<file path="src/rtl/sram_like_arbiter.sv">
// sram_like_arbiter
// Shares one downstream SRAM-like memory port between the CPU instruction
// port and data port. Request issue uses fixed data priority. Once a request
// has been presented without addr_ok, the grant stays with that requester
// until it is accepted. An in-order owner FIFO records who issued each
// accepted transaction, so every data_ok is routed back to its requester.
//
// Ports
//   clk, rst            : clock, synchronous active-high reset
//   inst_* (in)         : instruction requester req/wr/size/addr/wdata
//   inst_* (out)        : instruction addr_ok, data_ok, rdata
//   data_* (in)         : data requester req/wr/size/addr/wdata
//   data_* (out)        : data addr_ok, data_ok, rdata
//   mem_*  (out)        : downstream req/wr/size/addr/wdata
//   mem_*  (in)         : downstream addr_ok, data_ok, rdata
module sram_like_arbiter #(
   parameter int DEPTH = 2
) (
   input  logic        clk,
   input  logic        rst,
   input  logic        inst_req,
   input  logic        inst_wr,
   input  logic [1:0]  inst_size,
   input  logic [31:0] inst_addr,
   input  logic [31:0] inst_wdata,
   output logic        inst_addr_ok,
   output logic        inst_data_ok,
   output logic [31:0] inst_rdata,
   input  logic        data_req,
   input  logic        data_wr,
   input  logic [1:0]  data_size,
   input  logic [31:0] data_addr,
   input  logic [31:0] data_wdata,
   output logic        data_addr_ok,
   output logic        data_data_ok,
   output logic [31:0] data_rdata,
   output logic        mem_req,
   output logic        mem_wr,
   output logic [1:0]  mem_size,
   output logic [31:0] mem_addr,
   output logic [31:0] mem_wdata,
   input  logic        mem_addr_ok,
   input  logic        mem_data_ok,
   input  logic [31:0] mem_rdata
);

   localparam int CNT_W = $clog2(DEPTH + 1);
   localparam int PTR_W = (DEPTH > 1) ? $clog2(DEPTH) : 1;

   typedef enum logic [1:0] {
      ST_FREE   = 2'd0,
      ST_LOCK_I = 2'd1,
      ST_LOCK_D = 2'd2
   } state_t;

   state_t             r_state;
   state_t             w_state_next;

   logic [CNT_W-1:0]   r_count;
   logic [PTR_W-1:0]   r_wr_ptr;
   logic [PTR_W-1:0]   r_rd_ptr;
   logic               r_owner [DEPTH];   // 0 = inst, 1 = data

   logic               w_full;
   logic               w_sel_data;
   logic               w_mem_req;
   logic               w_push;
   logic               w_pop;
   logic               w_head_data;

   assign w_full      = (r_count == CNT_W'(DEPTH));
   assign w_head_data = r_owner[r_rd_ptr];

   // ------------------------------------------------------------------
   // Grant FSM
   // ------------------------------------------------------------------
   always_ff @(posedge clk) begin
      if (rst) begin
         r_state <= ST_FREE;
      end else begin
         r_state <= w_state_next;
      end
   end

   always_comb begin
      w_state_next = r_state;
      w_sel_data   = 1'b0;
      w_mem_req    = 1'b0;
      case (r_state)
         ST_FREE: begin
            w_sel_data = data_req;
            w_mem_req  = (inst_req | data_req) & ~w_full;
            // A request left hanging pins the grant to its owner so the
            // payload seen downstream cannot switch before addr_ok.
            if (w_mem_req && !mem_addr_ok) begin
               w_state_next = w_sel_data ? ST_LOCK_D : ST_LOCK_I;
            end
         end
         ST_LOCK_I: begin
            w_sel_data = 1'b0;
            w_mem_req  = inst_req;
            // Owner dropping req is a protocol violation; release quietly.
            if (!inst_req || mem_addr_ok) begin
               w_state_next = ST_FREE;
            end
         end
         ST_LOCK_D: begin
            w_sel_data = 1'b1;
            w_mem_req  = data_req;
            if (!data_req || mem_addr_ok) begin
               w_state_next = ST_FREE;
            end
         end
         default: begin
            w_state_next = ST_FREE;
         end
      endcase
      if (rst) begin
         w_mem_req = 1'b0;
      end
   end

   // ------------------------------------------------------------------
   // Owner FIFO
   // ------------------------------------------------------------------
   // A lock is only entered while not full and pops can only free space,
   // so a push at lock release never overflows.
   assign w_push = w_mem_req & mem_addr_ok;
   assign w_pop  = mem_data_ok & (r_count != '0) & ~rst;

   generate
      for (genvar gi = 0; gi < DEPTH; gi++) begin : g_owner
         always_ff @(posedge clk) begin
            if (rst) begin
               r_owner[gi] <= 1'b0;
            end else if (w_push && (r_wr_ptr == PTR_W'(gi))) begin
               r_owner[gi] <= w_sel_data;
            end
         end
      end
   endgenerate

   always_ff @(posedge clk) begin
      if (rst) begin
         r_wr_ptr <= '0;
         r_rd_ptr <= '0;
         r_count  <= '0;
      end else begin
         if (w_push) begin
            r_wr_ptr <= (r_wr_ptr == PTR_W'(DEPTH - 1)) ? '0 : r_wr_ptr + 1'b1;
         end
         if (w_pop) begin
            r_rd_ptr <= (r_rd_ptr == PTR_W'(DEPTH - 1)) ? '0 : r_rd_ptr + 1'b1;
         end
         case ({w_push, w_pop})
            2'b10:   r_count <= r_count + 1'b1;
            2'b01:   r_count <= r_count - 1'b1;
            default: r_count <= r_count;
         endcase
      end
   end

   // ------------------------------------------------------------------
   // Downstream payload and upstream acknowledge routing
   // ------------------------------------------------------------------
   assign mem_req   = w_mem_req;
   assign mem_wr    = w_sel_data ? data_wr    : inst_wr;
   assign mem_size  = w_sel_data ? data_size  : inst_size;
   assign mem_addr  = w_sel_data ? data_addr  : inst_addr;
   assign mem_wdata = w_sel_data ? data_wdata : inst_wdata;

   assign inst_addr_ok = w_push & ~w_sel_data;
   assign data_addr_ok = w_push &  w_sel_data;

   assign inst_data_ok = w_pop & ~w_head_data;
   assign data_data_ok = w_pop &  w_head_data;

   assign inst_rdata = mem_rdata;
   assign data_rdata = mem_rdata;

endmodule
</file>
<file path="config.mk">
export PLATFORM = asap7
export DESIGN_NAME = sram_like_arbiter
export DESIGN_NICKNAME = d
export VERILOG_FILES = /design/src/rtl/sram_like_arbiter.sv
export SDC_FILE = /design/constraint.sdc
export NUM_CORES = 1
export LEC_CHECK = 0
export ABC_AREA = 1
export BUFFER_PORTS_ARGS = -buffer_cell BUFx2_ASAP7_75t_R
export CORE_MARGIN = 3
export CORE_UTILIZATION = 34
export CORNER = TC
export CTS_BUF_LIST = BUFx8_ASAP7_75t_R BUFx16f_ASAP7_75t_R
export DETAILED_ROUTE_END_ITERATION = 7
export GPL_TIMING_DRIVEN = 0
export PLACE_DENSITY = 0.87
export SKIP_LAST_GASP = 1
export SYNTH_ARGS = -nofsm -noshare
export SYNTH_HDL_FRONTEND = slang
export SYNTH_SLANG_ARGS = --single-unit
</file>
<file path="constraint.sdc">
# times in ps, capacitances in fF
create_clock -name clk -period 570 [get_ports clk]
set_clock_uncertainty 5 [all_clocks]
set_input_delay 57 -clock clk [delete_from_list [all_inputs] [get_ports clk]]
set_output_delay 57 -clock clk [all_outputs]
set_load 2 [all_outputs]
</file>
# == Word level (Yosys, flattened, before mapping) ==
# Memories as Yosys holds them, arrays and structs flattened. A register that Yosys moved wholly into a read port is not among the register bits.
# Cells that the tools add are included.
# totals
input_bits,172
wordCells,72
output_inout_bits,136
reg_bits,6
memories,1
ram_bits,2
# op_classes
mux,27
n_eq_ne,8
addsub,4
n_reduce_logical,12
bitwise_logic,16
# memory_table
name,depth,word_bits,rd,rd_ports_with_merged_regs,wr,line_no,source
r_owner,2,1,1,1,2,62,logic r_owner [DEPTH];
# ops
cell,count
32-bit two-way mux,2
1-bit two-way mux,16
2-bit two-way mux,5
1-bit bitwise AND,8
2-bit == test (second input constant),3
2-bit inequality test (second input constant),3
2-bit one-hot mux with 3 select lines,1
1-bit NOT,5
2-bit by 1-bit == test with 1-bit output (second input constant),2
2-bit one-hot mux with 2 select lines,1
2-bit nonzero test,2
1-bit logical AND,3
1-bit zero test,3
1-bit OR,3
1-bit one-hot mux with 3 select lines,1
3-bit AND reduction,1
1-bit adder (second input constant),2
2-bit by 1-bit adder with 2-bit output (second input constant),1
2-bit zero test,1
1-bit logical OR,2
1-bit one-hot mux with 2 select lines,1
2-bit by 1-bit subtractor with 2-bit output (second input constant),1

# == Longest topological paths before layout ==
# Gate-level depths: netlist (run 1).
# logic_depth
depth_word,11
depth_mapped,8
mapped_depth_nobuf,8

# == Worst setup path after synthesis (run 1) ==
# No wires, ideal clock.
# synth_timing
path_kind,reg-to-output
from,register r_state[0]
to,output mem_addr[19]
arrival_ps,231.0
path_slack_ps,277.0
n_path_buf,2
stages_incl_launch_ff,7
t_required_ps,508.0
cell_sequence,DFFHQNx1 > INVx1 > AO21x1 > INVx2 > BUFx2 > BUFx2 > AO21x1
# synth_via
elab_chain_cells,3
word_cells_on_any_way,4
cone_classes,eq/ne (1); mux (2); reduce/logical (1)
# synth_lines
element,line_no,source
"start, declared",56,state_t r_state;
"start signal, assigned",81,r_state <= w_state_next;
2-bit == test / 2-bit zero test (equally long branches),89,case (r_state)
1-bit one-hot mux with 2 select lines *,89,
32-bit two-way mux *,169,assign mem_addr = w_sel_data ? data_addr : inst_addr;
"end, declared",40,"output logic [31:0] mem_addr,"
# Mark *: on every way between the ends. The rest lies on a longest branch, timed or not.

# == Final worst setup path (run 1) ==
# layout_timing
from,register r_state[0]
to,output mem_addr[23]
# Same word-level chain as after synthesis.

==> metrics.md, run 1 <==
| Metric | Value |
|---|---|
| Ys flop type | `DFFHQNx1` |
| Hold buffers post-CTS | `0` |
| Ports | `308` |
| Gpl congestion | `0.516` |
| Routed wire per std cell | `3.14 um` |
| Max-Cap Viols | `0` |
| Skew-Pair Late Insertion Delay | `42 ps` |
| Power Density | `8670 nW/um2` |
| Hold Path Depth | `2` |
| CTS Sinks | `9` |
| Max Clk Rate | `2620 MHz` |
| Combinational share of power | `85.9%` |
| Row count | `31` |
| Post-CTS Setup Inserts | `0` |
| DRC | `0` |
| Synth area leader | `AO21x1` |
| M3 Resource Use GR | `17.4%` |
| Post-Syn Nets | `461` |
| Status | `finished, final reports clean` |
| Slew margin rel. | `81.9%` |
| Crit path max-delay family | `buffers and inverters` |
| Drt first-iter violations | `48` |
| CP Max Fanout | `10` |
| HPWL after DPL | `1.86 mm` |
| Register bit total from synthesis | `9` |
| Fin crit share | `66.9%` |
| Min-delay worst type | `in -> reg` |
| Clk network pwr share | `6.0%` |
| Die H | `14.9 um` |
| CTS tree | `done` |
| Initial DRT Pass Iterations | `4` |
| Most frequent CP cell | `BUFx2` |
| Share of cells above drive strength 1 | `77.2%` |
| Die ar. | `221 um2` |
| Worst slew pin tran | `57.8 ps` |
| Ant. Diodes | `0` |
| Port Buffer Count | `273` |
| Largest net degree at the start of global routing | `11` |
| Final instance area | `48.9 um2` |
| Core Util, Final | `66.4%` |
| Final Setup Violations | `0` |
| First-pass GRT wire length | `2.64 mm` |
| RR Endpoint | `r_count[1]` |
| M2 GRT Util | `12.5%` |
| Hold Worst Slack | `30.2 ps` |
| H-tree depth | `1` |
| Lkg Pwr | `43.2 nW` |
| Die Wd | `14.9 um` |
| CP cell instances | `INVx1 -> AO21x1 -> INVx2 -> BUFx2 -> BUFx2 -> AO21x1 -> BUFx2` |
| R2R depth | `8` |
| Hold Fails Final Rpt | `0` |
| Detail Route Antenna Nets | `0` |
| Final wirelength | `1.97 mm` |
| FF-to-FF setup slack | `305 ps` |
| Period minus WS final | `381 ps` |
| Via density | `5.82` |
| Initial Util | `36.2%` |
| Seq pwr share | `8.1%` |
| Core box area | `73.7 um2` |
| Clock transition at the registers of the reported paths | `11 ps` |
| Avg Inst Size Synth | `0.0922 um2` |
| Switching Share | `46.3%` |
| CTS Root Cell | `BUFx8` |
| Worst min-delay path startpoint | `rst` |
| Sequential area share after synthesis | `9.85%` |
| Critical Path RT | `508 ps` |
| Gr usage total | `10.2%` |
| Placed inst area | `48.4 um2` |
| Via count | `3657` |
| Pre-CTS setup slack | `227 ps` |
| Synth warn | `1` |
| Worst setup margin | `189 ps` |
| Peak supply drop | `2.25 mV` |
| Most frequent cell after synthesis | `BUFx2` |
| Internal power | `0.000228 W` |
| Synth area leaders | `AO21x1 23%, AND2x2 23%, BUFx2 21%, DFFHQNx1 9.8%, NAND2x1 3.6%` |
| Setup TNS | `0 ps` |
| Clock tree buffer depth | `2` |
| Slowest CP cell | `DFFHQNx1` |
| Critical path class | `reg -> out` |
| Asr flop ratio synth | `0%` |
| Busiest grt layer | `M3` |
| Startpoint types | `register` |
| PostCTS Resize Cnt | `0` |
| Total CTS buffers | `3` |
| Remaining Overflow, GRT | `0` |
| Reg-to-Reg Start | `r_count[0]` |
| Top cell type's share of synthesized area | `23.0%` |
| Cells after synthesis | `289` |
| M4 Track Usage GR | `11.9%` |
| Vias in the first global route | `3505` |
| Total Nets Final | `739` |
| Area added between synthesis and finish | `83.6%` |
| RSZ-0062 raised after global routing | `no` |
| Crit path DAT | `319 ps` |
| Fillers | `456` |
| Critical path endpoint category | `output port` |
| CP peak stage delay | `67 ps` |
| Worst Hold End | `r_count[0]` |
| Commonest cells post-synth | `77 x BUFx2, 70 x AO21x1, 69 x AND2x2, 11 x NAND2x1` |
| Switch Pwr | `0.000196 W` |
| Max Slew Vio Count | `0` |
| Yosys cell types | `20` |
| Buf+Inv Stages, Crit Path | `5` |
| Netlist Area Pre-Place | `26.7 um2` |
[cell usage in the layout (no fill, tap or decap), drive strengths merged]
cell type and instances:
AND3 1, INV 13, BUF 356, NOR2 10, OA21 4, OAI21 6, OR3 1, NAND3 4
AO21 70, AND2 70, AOI211 1, XOR2 2, NAND2 12, AOI21 7, DFFHQN 9
[metal layers]
| metal | wire [um] | vias to the layer above |
|---|---|---|
| M7 | 0 | - |
| M6 | 0 | 0 |
| M5 | 351 | 0 |
| M4 | 443 | 186 |
| M3 | 738 | 412 |
| M2 | 436 | 1636 |
| M1 | - | 1423 |
[kinds of logic after synthesis]
logic type	share of synthesized area, %
DFF	9.85
xor gates and xnor gates	1.20
buffers and inverters	24.2
AOI/OAI and AO/OA	30.9
and+or+nand+nor	33.9
[worst max path at each step]
| stage | start | end | slack, ps | cells after the start |
|---|---|---|---|---|
| 6_report | r_state[0] | mem_addr[23] | 189 | 7 |
| 5_1_grt | r_state[0] | mem_addr[22] | 173 | 7 |
| 4_1_cts | r_state[0] | mem_addr[22] | 187 | 7 |
| 3_5_place_dp | data_req | mem_addr[23] | 227 | 8 |
| 3_3_place_gp | data_req | mem_addr[22] | 228 | 8 |
| 2_1_floorplan | r_state[0] | mem_addr[19] | 277 | 6 |
[power by group through the flow]
| stage | logic (W) | clock network [W] | registers (W) |
|---|---|---|---|
| after detailed placement | 0.000369 | 0 | 0.0000351 |
| after global routing | 0.000383 | 0.0000263 | 0.0000350 |
| after CTS | 0.000370 | 0.0000256 | 0.0000346 |
| final | 0.000364 | 0.0000254 | 0.0000345 |
| after floorplan | 0.000241 | 0 | 0.0000343 |
| after global placement | 0.000365 | 0 | 0.0000349 |
[area by class of cell]
type	instances	area (um2)	share of cell area, %
timing repair buffer	273	19.9	40.7
multi-input combinational	188	17.6	35.9
buffer	80	5.88	12.0
sequential	9	2.62	5.36
tap	62	1.81	3.69
inverter	12	0.569	1.16
clock buffer	3	0.525	1.07
clock inverter	1	0.0437	0.0894
[stage by stage]
stage,power [W],instances
after floorplan,0.000275,289
after global placement,0.000400,624
after detailed placement,0.000404,624
after CTS,0.000430,628
after global routing,0.000445,628
final,0.000424,628
No activity file was read; power rests on OpenSTA's default activity.
==> run 2: changes to the inputs <==
--- a/config.mk
+++ b/config.mk
@@ -8,12 +8,12 @@
 export ABC_AREA = 1
 export BUFFER_PORTS_ARGS = -buffer_cell BUFx2_ASAP7_75t_R
 export CORE_MARGIN = 3
-export CORE_UTILIZATION = 34
+export CORE_UTILIZATION = 30
 export CORNER = TC
 export CTS_BUF_LIST = BUFx8_ASAP7_75t_R BUFx16f_ASAP7_75t_R
 export DETAILED_ROUTE_END_ITERATION = 7
 export GPL_TIMING_DRIVEN = 0
-export PLACE_DENSITY = 0.87
+export PLACE_DENSITY = 0.82
 export SKIP_LAST_GASP = 1
 export SYNTH_ARGS = -nofsm -noshare
 export SYNTH_HDL_FRONTEND = slang
==> constraint.sdc (replaced) <==
# times in ps, capacitances in fF
create_clock -name clk -period 330 [get_ports clk]
set_clock_uncertainty 5 [all_clocks]
set_input_delay 33 -clock clk [delete_from_list [all_inputs] [get_ports clk]]
set_output_delay 33 -clock clk [all_outputs]
set_load 2 [all_outputs]
==> run 2 against run 1 <==
Compared with the run above:
- sequential power is 60% higher
- hold slack lost 26 ps
- routed wire length is 7.2% lower
- worst setup slack worse by 170 ps
- non-clock buffer count is 1 higher
- combinational power is 74% higher
- sequential share of layout area about the same
- die area increased by 7.9%
- via count is 0.11% lower
- core utilization fell by 9.2 points
- cell count increased by 1.1%
==> metrics.md, run 2 (same netlist as run 1, synthesis figures left out) <==
| Metric | Value |
|---|---|
| Status | `finished, final reports clean` |
| Non-Filler Instances | `635` |
| Row count | `34` |
| Hold buffers post-CTS | `0` |
| Vias in the first global route | `3574` |
| Routed wire per std cell | `2.88 um` |
| Slew margin rel. | `83.1%` |
| Power Density | `14900 nW/um2` |
| Crit path max-delay family | `buffers and inverters` |
| Fin crit share | `95.7%` |
| Slowest CP cell | `DFFHQNx1` |
| Critical Path RT | `292 ps` |
| Min-delay worst type | `in -> reg` |
| Hold Path Depth | `2` |
| Via count | `3653` |
| CTS Root Cell | `BUFx8` |
| CP Max Fanout | `10` |
| RSZ-0062 raised after global routing | `no` |
| RR Endpoint | `r_count[1]` |
| M2 GRT Util | `12.2%` |
| Lkg Pwr | `43.6 nW` |
| First-pass GRT wire length | `2.51 mm` |
| Clock tree buffer depth | `2` |
| M4 Track Usage GR | `9.10%` |
| R2R depth | `8` |
| Peak supply drop | `3.89 mV` |
| Share of cells above drive strength 1 | `77.4%` |
| Period minus WS final | `316 ps` |
| CP cell instances | `INVx1 -> AO21x2 -> BUFx6f -> BUFx3 -> AND2x2 -> AO21x1 -> BUFx2` |
| Max-Cap Viols | `0` |
| Busiest grt layer | `M3` |
| Most common cell after layout, fill and taps aside | `BUFx2` |
| CTS tree | `done` |
| WL M3 | `657 um` |
| Die ar. | `238 um2` |
| Critical path class | `reg -> out` |
| Total CTS buffers | `3` |
| Startpoint types | `register` |
| Largest net degree at the start of global routing | `11` |
| Hold Fails Final Rpt | `0` |
| Commonest cells after routing, fill and taps aside | `347 x BUFx2, 69 x AND2x2, 69 x AO21x1` |
| Area added between synthesis and finish | `85.0%` |
| Placed inst area | `48.5 um2` |
| Max Clk Rate | `3170 MHz` |
| Reg-to-Reg Start | `r_count[0]` |
| Skew-Pair Late Insertion Delay | `42 ps` |
| Port Buffer Count | `273` |
| Max Slew Vio Count | `0` |
| Buf+Inv Stages, Crit Path | `4` |
| Final instance area | `49.3 um2` |
| WL M4 | `362 um` |
| Cell Count Post-Placement | `630` |
| Die Wd | `15.4 um` |
| Critical path startpoint | `r_state[0]` |
| Via density | `5.75` |
| Total Nets Final | `740` |
| Initial DRT Pass Iterations | `2` |
| Core box area | `86.3 um2` |
| Gr usage total | `8.82%` |
| Setup TNS | `0 ps` |
| Drt first-iter violations | `40` |
| Ports | `308` |
| H-tree depth | `1` |
| Initial Util | `30.9%` |
| CTS Sinks | `9` |
| Crit path DAT | `278 ps` |
| Wl on M2 | `455 um` |
| Critical path endpoint category | `output port` |
| CP peak stage delay | `54 ps` |
| Final Setup Violations | `0` |
| Detail Route Antenna Nets | `0` |
| Worst min-delay path startpoint | `rst` |
| FF-to-FF setup slack | `75 ps` |
| Clock transition at the registers of the reported paths | `11 ps` |
| Final wirelength | `1.83 mm` |
| Remaining Overflow, GRT | `0` |
| Gpl congestion | `0.526` |
| Ant. Diodes | `0` |
| DRC | `0` |
| Tot Pwr | `0.000734 W` |
| Worst slew pin tran | `54.2 ps` |
| HPWL after DPL | `1.73 mm` |
| Die H | `15.4 um` |
| M3 Resource Use GR | `14.3%` |
| Worst Hold End | `r_count[0]` |
## run 2: changes by cell type in the layout (fill, tap and decap cells not counted)
cell	previous run	this run
AO21x1	70	69
AO21x2	0	1
BUFx2	350	347
BUFx3	3	6
BUFx6f	0	1
## run 2: repair_timing
action / in CTS / in global routing
endpoints found under the setup margin: 26 / 20
setup buffers: 2 / 0
gates resized for setup: 1 / 4
## run 2: layer usage
metal	vias to the layer above	part of all wire, %
M1	1425	-
M2	1637	25
M3	393	36
M4	198	20
M5	0	19
M6	0	0
M7	-	0
## run 2: stage by stage
step | util [%] | setup slack, ps | hold slack, ps
after global placement | 56.3 | 18.8 | 46.7
after floorplan | - | 61.0 | 44.9
after detailed placement | 56.3 | 16.7 | 47.5
after CTS | 57.2 | 1.23 | 4.87
final | 57.2 | 14.2 | 4.34
after global routing | 57.2 | 1.74 | 5.38
## run 2: how the worst max path moves through the flow
stage                    to  cells past startpoint
2_1_floorplan  mem_addr[19]                      6
3_3_place_gp   mem_wdata[2]                      7
3_5_place_dp   mem_addr[30]                      7
4_1_cts        mem_addr[30]                      7
5_1_grt        mem_wdata[8]                      6
6_report       mem_wdata[3]                      7
## run 2: cell type report
type / count / area (um2)
fillers: 502 / 36.9
repair buffers: 275 / 20.1
multi-input cells: 188 / 17.6
plain buffers: 79 / 5.89
flip-flops and latches: 9 / 2.62
well taps: 68 / 1.98
inverters: 12 / 0.569
clock buffers: 3 / 0.525
clock inverters: 1 / 0.0437
## run 2: power by group
part           total [W]  internal [W]  switching (W)  leakage [nW]
Combinational   0.000634      0.000320       0.000314          40.9
Sequential     0.0000553     0.0000488     0.00000647          2.00
Clock          0.0000446     0.0000312      0.0000133         0.742
Total           0.000734      0.000400       0.000334          43.6
==> run 3: changes to the inputs <==
--- a/config.mk
+++ b/config.mk
@@ -7,6 +7,7 @@
 export LEC_CHECK = 0
 export ABC_AREA = 1
 export BUFFER_PORTS_ARGS = -buffer_cell BUFx2_ASAP7_75t_R
+export CORE_ASPECT_RATIO = 1.1
 export CORE_MARGIN = 3
 export CORE_UTILIZATION = 30
 export CORNER = TC
==> run 3 against run 2 <==
Compared with the run above:
- die area barely moved
- count of clock-buffer cells in the layout did not move
- first-iteration DRC count grew 40%
- flip-flop and latch count unchanged
- routed wire length increased by 3.3%
- largest power group unchanged
- global-route usage hardly changed
- combinational power increased by 1%
- critical path type unchanged
- fmax shrank 0.42%
- clock power down 2%
- non-clock buffer count increased by 1
- sequential share of layout area barely moved
==> metrics.md, run 3 (same netlist as run 1, synthesis figures left out) <==
| Metric | Value |
|---|---|
| Die Wd | `15.0 um` |
| Total CTS buffers | `3` |
| Lkg Pwr | `43.8 nW` |
| Slew margin rel. | `82.6%` |
| Min-delay worst type | `in -> reg` |
| Most common cell after layout, fill and taps aside | `BUFx2` |
| Placed inst area | `48.6 um2` |
| Max-Cap Viols | `0` |
| CP endpoint | `mem_wdata[3]` |
| Vias in the first global route | `3557` |
| Final Setup Violations | `0` |
| CTS tree | `done` |
| H-tree depth | `1` |
| CTS Root Cell | `BUFx8` |
| Peak supply drop | `3.24 mV` |
| Initial DRT Pass Iterations | `2` |
| Die H | `15.9 um` |
| DRC | `0` |
| HPWL after DPL | `1.79 mm` |
| Routed wire per std cell | `2.96 um` |
| Share of cells above drive strength 1 | `77.5%` |
| Via count | `3632` |
| Area added between synthesis and finish | `85.7%` |
| Via density | `5.69` |
| Seq pwr share | `7.5%` |
| Switch Pwr | `0.000338 W` |
| Critical Path RT | `292 ps` |
| Critical path class | `reg -> out` |
| Final instance area | `49.5 um2` |
| Final wirelength | `1.89 mm` |
| Core box area | `84.2 um2` |
| Switching Share | `45.6%` |
| CTS Sinks | `9` |
| Die ar. | `238 um2` |
| Ant. Diodes | `0` |
| Skew-Pair Late Insertion Delay | `42 ps` |
| Largest net degree at the start of global routing | `11` |
| Gpl congestion | `0.558` |
| Critical path startpoint | `r_state[0]` |
| RR Endpoint | `r_count[0]` |
| Row count | `35` |
| Status | `finished, final reports clean` |
| Startpoint types | `register` |
| FF-to-FF setup slack | `78 ps` |
| First-pass GRT wire length | `2.48 mm` |
| Gr usage total | `8.86%` |
| Combinational share of power | `86.6%` |
| Power Density | `15000 nW/um2` |
| Initial Util | `31.7%` |
| Crit path DAT | `279 ps` |
| Commonest cells after routing, fill and taps aside | `347 x BUFx2, 69 x AND2x2, 69 x AO21x1` |
| Clk network pwr share | `5.9%` |
| Detail Route Antenna Nets | `0` |
| Setup TNS | `0 ps` |
| Critical path endpoint category | `output port` |
| Remaining Overflow, GRT | `0` |
| Max Slew Vio Count | `0` |
| Max Clk Rate | `3150 MHz` |
| Port Buffer Count | `273` |
| Total Nets Final | `741` |
| R2R depth | `8` |
| Fillers | `515` |
| RSZ-0062 raised after global routing | `no` |
| Ports | `308` |
| Hold Fails Final Rpt | `0` |
| Worst slew pin tran | `55.7 ps` |
| Clock transition at the registers of the reported paths | `11 ps` |
| Fin crit share | `96.1%` |
| Drt first-iter violations | `56` |
| Clock tree buffer depth | `2` |
| Period minus WS final | `317 ps` |
| Internal power | `0.000403 W` |
| Reg-to-Reg Start | `r_state[0]` |
| CP Max Fanout | `10` |
-- run 3: area by class of cell --
type	instances	area (um2)	area share, %
buffer	80	5.95	12.0
clock buffer	3	0.525	1.06
clock inverter	1	0.0437	0.0884
inverter	12	0.569	1.15
multi-input combinational	188	17.6	35.6
sequential	9	2.62	5.30
tap	70	2.04	4.12
timing repair buffer	275	20.1	40.7
-- run 3: worst min path at each step --
stage / start / endpoint / slack [ps] / cells past startpoint
floorplan: r_owner[1] / r_owner[1] / 45 / 1
global placement: r_owner[1] / r_owner[1] / 46 / 1
detailed placement: r_owner[1] / r_owner[1] / 47 / 1
CTS: rst / r_count[1] / 6 / 2
global route: rst / r_count[1] / 7 / 2
finish: rst / r_count[1] / 6 / 2
-- run 3: power by group through the flow --
stage               sequential (W)  combinational (W)   clock, W
floorplan                0.0000593           0.000416          0
global placement         0.0000601           0.000628          0
detailed placement       0.0000603           0.000635          0
CTS                      0.0000576           0.000643  0.0000439
global route             0.0000561           0.000676  0.0000453
finish                   0.0000555           0.000641  0.0000436
-- run 3: routing by layer --
layer | vias up | wire length, um | GRT usage, %
M3 | 386 | 721 | 15.7
M4 | 222 | 372 | 8.61
M1 | 1427 | - | -
M7 | - | 0 | 0
M5 | 0 | 340 | 7.88
M6 | 0 | 0 | 0
M2 | 1597 | 455 | 12.4
-- run 3: repair_timing --
action | CTS | global route
hold buffers | 0 | 0
endpoints found under the setup margin | 20 | 20
pin swaps | 0 | 0
gates resized for setup | 3 | 2
setup buffers | 1 | 1
-- run 3: worst max-delay path, cell delays in order (launching register included) --
cell and delay (ps):
DFFHQNx1 54, INVx1 16, AO21x2 38, BUFx4f 29, BUFx3 29, AND2x2 23, AO21x1 21, BUFx2 22
-- run 3: metrics by stage --
stage	worst slack [ps]	cells	utilization [%]	hold slack [ps]	total power, W
6_report	12.8	638	58.8	6.00	0.000740
5_1_grt	1.86	638	58.8	7.37	0.000777
4_1_cts	2.42	637	58.5	5.89	0.000744
3_5_place_dp	17.7	632	57.7	47.3	0.000695
3_3_place_gp	20.4	632	57.7	46.1	0.000688
2_1_floorplan	61.0	289	-	44.9	0.000475
